$ cat src/rtl/cpu.sv
// cpu: 5-stage in-order pipeline (IF/ID/EX/MEM/WB) with a built-in program ROM.
// The pipeline advances once every 32 clocks (sys_en); an iterative multiplier
// runs on the raw clock between sys_en edges.
module cpu (
  input  logic        clk,
  input  logic        rst,
  input  logic [31:0] data_bus_read,
  output logic [31:0] addr,
  output logic        cs,
  output logic        wr_rd,
  output logic [31:0] data_bus_write
);

  typedef enum logic [3:0] {
    OP_NOP  = 4'd0,
    OP_ADD  = 4'd1,
    OP_SUB  = 4'd2,
    OP_AND  = 4'd3,
    OP_OR   = 4'd4,
    OP_MUL  = 4'd5,
    OP_ADDI = 4'd6,
    OP_LW   = 4'd7,
    OP_SW   = 4'd8
  } op_e;

  typedef enum logic [1:0] {M_IDLE, M_LOAD, M_BUSY, M_DONE} mul_state_e;

  function automatic logic [31:0] enc(input logic [3:0] op, input logic [4:0] rd,
                                      input logic [4:0] rs, input logic [15:0] low);
    return {op, 2'b00, rd, rs, low};
  endfunction

  // ---------------- clock divider ----------------
  logic [4:0] div;
  logic       sys_en;
  assign sys_en = (div == 5'd31);

  // Free-running divider producing one sys_en clock in every 32.
  always_ff @(posedge clk) begin
    if (!rst) div <= '0;
    else      div <= div + 5'd1;
  end

  // ---------------- IF ----------------
  logic [5:0]  pc;
  logic [31:0] rom_word;
  logic [31:0] if_id;

  // Program ROM; every word past the setup sequence is SW r8,0(r7).
  always_comb begin
    rom_word = enc(OP_SW, 5'd8, 5'd7, 16'd0);
    case (pc)
      6'd0:  rom_word = enc(OP_ADDI, 5'd1, 5'd0, 16'd2001);
      6'd1:  rom_word = enc(OP_ADDI, 5'd2, 5'd0, 16'd4001);
      6'd2:  rom_word = enc(OP_ADDI, 5'd3, 5'd0, 16'd5001);
      6'd3:  rom_word = enc(OP_ADDI, 5'd4, 5'd0, 16'd3001);
      6'd4:  rom_word = enc(OP_MUL,  5'd5, 5'd1, {5'd2, 11'd0});
      6'd5:  rom_word = '0;
      6'd6:  rom_word = enc(OP_ADD,  5'd6, 5'd3, {5'd4, 11'd0});
      6'd7:  rom_word = enc(OP_ADDI, 5'd7, 5'd0, 16'h0DFF);
      6'd8:  rom_word = '0;
      6'd9:  rom_word = enc(OP_SUB,  5'd8, 5'd5, {5'd6, 11'd0});
      6'd10: rom_word = '0;
      6'd11: rom_word = '0;
      default: ;
    endcase
  end

  // Fetch: PC saturates at the last ROM word.
  always_ff @(posedge clk) begin
    if (!rst) begin
      pc    <= '0;
      if_id <= '0;
    end else if (sys_en) begin
      if_id <= rom_word;
      if (pc != 6'd63) pc <= pc + 6'd1;
    end
  end

  // ---------------- ID ----------------
  logic [3:0]  id_op;
  logic [4:0]  id_rd, id_rs, id_rt;
  logic [31:0] id_imm;
  logic        unused_fields;
  assign id_op  = if_id[31:28];
  assign id_rd  = if_id[25:21];
  assign id_rs  = if_id[20:16];
  assign id_rt  = if_id[15:11];
  assign id_imm = {{16{if_id[15]}}, if_id[15:0]};
  assign unused_fields = &{1'b0, if_id[27:26]};

  logic [31:0] regs [32];
  logic [3:0]  wb_op;
  logic [4:0]  wb_rd;
  logic [31:0] wb_data;
  logic        wb_we;
  assign wb_we = (wb_op >= OP_ADD) && (wb_op <= OP_LW) && (wb_rd != 5'd0);

  logic [31:0] rs_val, rt_val, rd_val;

  // Register reads with WB bypass; r0 always reads zero.
  always_comb begin
    rs_val = regs[id_rs];
    rt_val = regs[id_rt];
    rd_val = regs[id_rd];
    if (wb_we && wb_rd == id_rs) rs_val = wb_data;
    if (wb_we && wb_rd == id_rt) rt_val = wb_data;
    if (wb_we && wb_rd == id_rd) rd_val = wb_data;
    if (id_rs == 5'd0) rs_val = '0;
    if (id_rt == 5'd0) rt_val = '0;
    if (id_rd == 5'd0) rd_val = '0;
  end

  // Register file write-back.
  always_ff @(posedge clk) begin
    if (!rst) begin
      for (int unsigned i = 0; i < 32; i++) regs[i] <= '0;
    end else if (sys_en && wb_we) begin
      regs[wb_rd] <= wb_data;
    end
  end

  logic [3:0]  ex_op;
  logic [4:0]  ex_rd;
  logic [31:0] ex_a, ex_b, ex_imm, ex_st;

  // ID/EX pipeline register.
  always_ff @(posedge clk) begin
    if (!rst) begin
      ex_op <= '0; ex_rd <= '0; ex_a <= '0; ex_b <= '0; ex_imm <= '0; ex_st <= '0;
    end else if (sys_en) begin
      ex_op  <= id_op;
      ex_rd  <= id_rd;
      ex_a   <= rs_val;
      ex_b   <= rt_val;
      ex_imm <= id_imm;
      ex_st  <= rd_val;
    end
  end

  // ---------------- EX: multiplier ----------------
  mul_state_e  mul_state, mul_next;
  logic [31:0] mul_mcand, mul_prod;
  logic [15:0] mul_mplier;
  logic [3:0]  mul_cnt;

  // Multiplier state register.
  always_ff @(posedge clk) begin
    if (!rst) mul_state <= M_IDLE;
    else      mul_state <= mul_next;
  end

  // Multiplier sequencing; a sys_en edge that moves MUL into EX arms a load.
  always_comb begin
    mul_next = mul_state;
    case (mul_state)
      M_LOAD:  mul_next = M_BUSY;
      M_BUSY:  if (mul_cnt == 4'd15) mul_next = M_DONE;
      default: ;
    endcase
    if (sys_en) mul_next = (id_op == OP_MUL) ? M_LOAD : M_IDLE;
  end

  // Shift-add datapath, one multiplier bit per clock.
  always_ff @(posedge clk) begin
    if (!rst) begin
      mul_mcand <= '0; mul_mplier <= '0; mul_prod <= '0; mul_cnt <= '0;
    end else begin
      case (mul_state)
        M_LOAD: begin
          mul_mcand  <= {16'd0, ex_a[15:0]};
          mul_mplier <= ex_b[15:0];
          mul_prod   <= '0;
          mul_cnt    <= '0;
        end
        M_BUSY: begin
          if (mul_mplier[0]) mul_prod <= mul_prod + mul_mcand;
          mul_mcand  <= mul_mcand << 1;
          mul_mplier <= mul_mplier >> 1;
          mul_cnt    <= mul_cnt + 4'd1;
        end
        default: ;
      endcase
    end
  end

  // ---------------- EX: ALU ----------------
  logic [31:0] alu_b, alu_res, ex_result;

  // ALU and result select.
  always_comb begin
    alu_b = (ex_op == OP_ADDI || ex_op == OP_LW || ex_op == OP_SW) ? ex_imm : ex_b;
    case (ex_op)
      OP_SUB:  alu_res = ex_a - alu_b;
      OP_AND:  alu_res = ex_a & alu_b;
      OP_OR:   alu_res = ex_a | alu_b;
      default: alu_res = ex_a + alu_b;
    endcase
    ex_result = (ex_op == OP_MUL) ? mul_prod : alu_res;
  end

  // ---------------- MEM ----------------
  logic [3:0]  mem_op;
  logic [4:0]  mem_rd;
  logic [31:0] d_mem, mem_st;
  logic        mem_cs, mem_wr;

  // EX/MEM register; also drives the bus outputs.
  always_ff @(posedge clk) begin
    if (!rst) begin
      mem_op <= '0; mem_rd <= '0; d_mem <= '0; mem_st <= '0;
      mem_cs <= 1'b1; mem_wr <= 1'b1;
    end else if (sys_en) begin
      mem_op <= ex_op;
      mem_rd <= ex_rd;
      d_mem  <= ex_result;
      mem_st <= ex_st;
      mem_cs <= !(ex_op == OP_LW || ex_op == OP_SW);
      mem_wr <= (ex_op != OP_SW);
    end
  end

  assign addr           = d_mem;
  assign data_bus_write = mem_st;
  assign cs             = mem_cs;
  assign wr_rd          = mem_wr;

  // MEM/WB register; LW data is captured from the bus here.
  always_ff @(posedge clk) begin
    if (!rst) begin
      wb_op <= '0; wb_rd <= '0; wb_data <= '0;
    end else if (sys_en) begin
      wb_op   <= mem_op;
      wb_rd   <= mem_rd;
      wb_data <= (mem_op == OP_LW) ? data_bus_read : d_mem;
    end
  end

endmodule

$ cat config.mk
export PLATFORM = ihp-sg13g2
export DESIGN_NAME = cpu
export DESIGN_NICKNAME = d
export VERILOG_FILES = /design/src/rtl/cpu.sv
export SDC_FILE = /design/constraint.sdc
export NUM_CORES = 2
export LEC_CHECK = 0
export ABC_AREA = 1
export BUFFER_PORTS_ARGS = -buffer_cell sg13g2_buf_1
export CAP_MARGIN = 15
export CORE_MARGIN = 17
export CORE_UTILIZATION = 55
export CTS_BUF_LIST = sg13g2_buf_4
export DETAILED_ROUTE_END_ITERATION = 10
export GPL_TIMING_DRIVEN = 1
export PLACE_DENSITY = 0.7
export RECOVER_POWER = 25
export SYNTH_ARGS = -nofsm -noshare
export SYNTH_HDL_FRONTEND = slang
export SYNTH_SLANG_ARGS = --single-unit
$ cat constraint.sdc
create_clock -name clk -period 6.7 [get_ports clk]
set_input_delay 0 -clock clk [delete_from_list [all_inputs] [get_ports clk]]
set_output_delay 0 -clock clk [all_outputs]
set_load 0.005 [all_outputs]
======== After elaboration in Yosys (flattened, before gate mapping) ========
Memory sizes are Yosys's and may differ from the RTL's. A register that Yosys moved wholly into a read port is not among the register bits.
Index checks and enable logic that the tools add are counted.
word-level totals
  bits in registers ....................... 366
  bits in writable memories ............... 1024
  input bits .............................. 34
  output and inout bits ................... 66
  word-level logic and storage cells ...... 120
  memories ................................ 1
cells by class
  add/sub/neg operators ................... 6
  $lt $le $gt $ge ......................... 2
  eq/ne operators ......................... 31
  mux-type cells .......................... 33
  bitwise logic cells ..................... 2
  reductions and logical operators ........ 22
memory list
  name  words  width  rd ports  clocked after Yosys merged registers in  write ports  RTL line  text
  regs  32     32     3         3                                        32           92        logic [31:0] regs [32];
operator list
  cell                   count
  $mux W32               11
  $pmux W32 S9           1
  $pmux W32 S2           2
  $pmux W32 S3           1
  $add A32 B32 Y32       2
  $mux W5                7
  $and A32 B32 Y32       1
  $or A32 B32 Y32        1
  $pmux W16 S2           1
  $reduce_or A32 Y1      1
  $sub A32 B32 Y32       1
  $eq A4 B3 Y1 const B   6
  $eq A6 B3 Y1 const B   4
  $eq A6 B4 Y1 const B   4
  $eq A5 B5 Y1           3
  $logic_not A5 Y1       3
  $eq A6 B2 Y1 const B   2
  $eq A4 B2 Y1 const B   2
  $eq A4 B4 Y1 const B   2
  $pmux W4 S2            1
  $add A6 B1 Y6 const B  1
  $eq A6 B1 Y1 const B   1
  $logic_and A1 B1 Y1    6
  $logic_not A6 Y1       1
  21 further kinds       31

======== Longest topological paths before layout ========
  depth after elaboration ................. 9
  gate-level depth with buffers ........... 50

======== Worst setup path before layout ========
Ideal clock, no wire load.
  kind .................................... flip-flop to flip-flop
  start point ............................. reg ex_op[3]
  end point ............................... reg d_mem[31], in the netlist addr[31]
  library setup time ...................... 0.118 ns
  data arrival time ....................... 3.292 ns
  data required time ...................... 6.582 ns
  setup slack ............................. 3.290 ns
  stages on the path, launching flop included .. 39
  path through ............................ dfrbpq_1 > inv_4 > nand3_1 > buf_2 > nand2_2 > buf_8 > o21ai_1 > buf_2 > nand3_1 > buf_4 > nor3_2 > nand4_1 > nor2_2 > nand4_1 > nand2b_2 > nand2b_2 > nor2_2 > nand3_1 > (+3 left out) > nor2b_2 > nand3_1 > nand2b_2 > nor2_2 > nand3_1 > nand2_2 > xnor2_1 > xnor2_1 > and2_1 > nand2_2 > nand2_2 > nand2_1 > nand2_2 > nand2_2 > nand2_2 > nand2_2 > nand2_2 > nand2_2
on the way
  longest elaborated chain between the ends .. 7
  elaborated cells between the ends (all ways) .. 16
  those cells by class .................... add/sub (2); eq/ne (7); mux (3); bitwise (2); reduce/logical (2)
ends and longest elaborated chain
  what                                            RTL line  text
  start: declaration                              123       logic [3:0] ex_op;
  start signal: assignment                        132       ex_op <= id_op;
  $eq A4 B3 Y1                                    192       alu_b = (ex_op == OP_ADDI || ex_op == OP_LW || ex_op == OP_SW) ? ex_imm : ex_b;
  $logic_or A1 B1 Y1 (2 in series)                192
  $mux W32                                        192
  $add A32 B32 Y32, or another cell as far along  197       default: alu_res = ex_a + alu_b;
  $pmux W32 S3                                    193       case (ex_op)
  $mux W32 (*)                                    199       ex_result = (ex_op == OP_MUL) ? mul_prod : alu_res;
  end signal: assignment                          216       d_mem <= ex_result;
  end: declaration                                205       logic [31:0] d_mem, mem_st;
Mark *: on every way between the ends. The rest lies on a longest branch, timed or not.
A chain may end at the register's enable or synchronous reset.

======== Final worst setup path ========
Ends and elaborated chain as after synthesis.

==> out/results.ini <==
[global_route]
overflow=0
grt_util_metal4_pct=0.882
use_metal2_pct=36.2
grtUsageTotal_pct=15.2
grt_max_degree=17
grt_pass1_wl_um=325000
antenna_found_initial=1
grt_most_used_layer=Metal2
grt_util_metal3_pct=24.7
grt_pass1_vias=43700

[clock_network]
clock_sinks=834
postCtsSetupBuffers=0
clockRootBuffer=buf_4
clkLatencyLatePin_ns=0.62
clock_path_buffers=4
cts_buffers=201
cts_hold_buf=36
htreeDepth=5
cts_tree=built
clk_pin_slew_ns=0.05
cts_resized=0

[routing]
vias=46300
wire_per_inst_um=29.7
first_iter_violations=3639
post_drt_via_cell_ratio=6.23
ant_nets=0
routed_wl_um=221000
first_pass_iters=5
drcViolationCount=0

[pwr]
ir_worst_vdd_v=0.00332
power_mw=9.39
power_density_nw_per_um2=98.1
leakage_nw=3900

[sta]
hold_viol_final=0
slew-limit-headroom_pct=75.2
rsz0062_at_grt=false
setup_tns_ns=0
fmax_mhz=236
finClkSkew_ns=0.0365
finalSetupViolCount=0
drv_fanout=1
min_period_ns=4.23
tightest_slew_ns=0.622
slew_viol_final=0
period_share_pct=63.2

[yosys]
ys_ff_latch=834
syn_inst=6175
syn_area_per_cell_um2=13.8
yosysMostFrequentCell=nand2_1
synth_common_cells=nand2_1, o21ai_1, dfrbpq_1
yosysUniqueCellTypes=35
ys_warn_count=1
synthTopCellsByArea=dfrbpq_1, o21ai_1, nand2_1
synth-main-ff-cell=dfrbpq_1
synth_area_leader_cell=dfrbpq_1
netlist.area_leader.share_pct=48.0
syn-cell-area_um2=85100
seq_area_frac_synth_pct=48.0

[floorplan]
io_pins=100
core_um2=153000
dieWidth_um=427
die_h_um=427
dieArea_um2=183000
initial_utilization_pct=55.6
nWellTaps=0
std_cell_rows=103

[placement]
dp_hpwl_um=174000
io_buffers=99
place_congestion=0.528

[layout]
num_antenna_cells=0
drive_above_1_share_pct=3.68
fill_cells=8384
area_growth_pct=12.5
finalNetCount=7376

[status]
violations=max-fanout violations
status=finished with violations

[min_path]
hold_end=wb_data[24]$_SDFFE_PN0P_
hold_depth=6
hold_path.startpoint=data_bus_read[24]
hold_class=input port to register

[critical_path]
r2r_end=addr[31]$_SDFFE_PN0P_
reg2reg_from=ex_op[3]$_SDFFE_PN0P_
crit_path_top_delay_cell=dfrbpq_1
crit_path_frequent_cell=nand2_2
worst_r2r_path_depth=39
required_ns=7.19
cp.arrival_ns=4.72
endpoint_kind=register
cpPeakStageDelay_ns=0.22
crit_fanout=8
cp-start-kind=register
path_class=register to register
r2r_setup_slack_ns=2.47

[run]
maxCapViolCount=0

## layout by cell type (no fill, tap or decap)
cell type / n
nand4_1: 8
nor2b_1: 28
buf_1: 735
a221oi_1: 42
dlygate4sd3_1: 36
nand2_2: 22
inv_1: 543
a22oi_1: 59
inv_4: 4
nand3_1: 433
nor3_2: 1
nor2_1: 215
buf_4: 209
a21o_1: 25
dfrbpq_1: 834
nand2_1: 1223
a21oi_1: 629
nand2b_1: 204
xor2_1: 16
nor3_1: 62
nor2_2: 5
inv_2: 18
or2_1: 2
tiehi: 834
nor4_1: 4
mux2_1: 12
nor2b_2: 2
a21oi_2: 1
or2_2: 1
nand2b_2: 10
nand3b_1: 43
xnor2_1: 34
and2_1: 11
o21ai_1: 1123
## worst max-delay path: cells and delay by family, from the launching register on
family | cells | cell delay [ns]
AOI/OAI and AO/OA | 1 | 0.19
xor gates and xnor gates | 1 | 0.10
buffers and inverters | 5 | 0.62
DFF | 1 | 0.22
and+or+nand+nor | 32 | 3.00
## registers in the layout, indices dropped and copies added (netlist names), 5 cells and up, named ones only
| name | cells |
|---|---|
| regs | 480 |
| div | 5 |
| data_bus_write | 32 |
| mul_prod | 32 |
| mul_mplier | 16 |
| mul_mcand | 32 |
| ex_b | 32 |
| ex_st | 32 |
| pc | 6 |
| ex_imm | 10 |
| ex_a | 32 |
| wb_data | 32 |
| addr | 32 |
| if_id | 20 |
## final cells by class
type,count,area [µm²],share of cell area [%]
sequential,834,40900,42.7
multi-input combinational,4215,36700,38.4
tie,834,6050,6.32
timing repair buffer,771,5920,6.19
clock buffer,209,3030,3.17
inverter,485,2650,2.77
clock inverter,80,479,0.500
## per-stage QoR
step	area (µm²)	util (%)	std cells	worst slack [ns]	hold slack [ns]
floorplan	91200	-	7008	3.29	0.162
finish	95700	62.5	7428	2.47	0.0975
CTS	95700	62.6	7428	2.58	0.0276
global route	95700	62.5	7428	2.04	0.00883
global placement	91600	59.9	7103	2.64	0.210
detailed placement	91600	59.9	7103	2.59	0.214
## where the power goes
group          switching [mW]  internal (mW)
registers            0.000397           6.71
clock network            1.34           1.19
logic                   0.126         0.0259
total                    1.46           7.92
## cells by family after synthesis
logic type | Yosys count | share of synthesized area [%]
mux | 12 | 0.256
compound gates | 1879 | 20.5
buf+inv | 1125 | 8.84
xor+xnor | 50 | 0.853
simple gates | 2274 | 21.5
other cells | 1 | 0.00853
flops | 834 | 48.0
## worst max path at each step
| stage | slack [ns] | end | startpoint | depth (start not counted) |
|---|---|---|---|---|
| after CTS | 2.58 | addr[31]$_SDFFE_PN0P_ | ex_op[3]$_SDFFE_PN0P_ | 39 |
| after global routing | 2.04 | addr[31]$_SDFFE_PN0P_ | ex_op[3]$_SDFFE_PN0P_ | 37 |
| after detailed placement | 2.59 | addr[31]$_SDFFE_PN0P_ | ex_op[3]$_SDFFE_PN0P_ | 39 |
| final | 2.47 | addr[31]$_SDFFE_PN0P_ | ex_op[3]$_SDFFE_PN0P_ | 39 |
| after global placement | 2.64 | addr[31]$_SDFFE_PN0P_ | ex_op[3]$_SDFFE_PN0P_ | 40 |
| after floorplan | 3.29 | addr[31]$_SDFFE_PN0P_ | ex_op[3]$_SDFFE_PN0P_ | 38 |
## routing by layer
layer | routed length (µm) | share of wire [%] | vias up
Metal1 | - | - | 22600
Metal2 | 103000 | 47 | 21400
Metal3 | 98700 | 45 | 2189
Metal4 | 17100 | 7.8 | 112
Metal5 | 1520 | 0.69 | -
No activity file was read; power rests on OpenSTA's default activity.
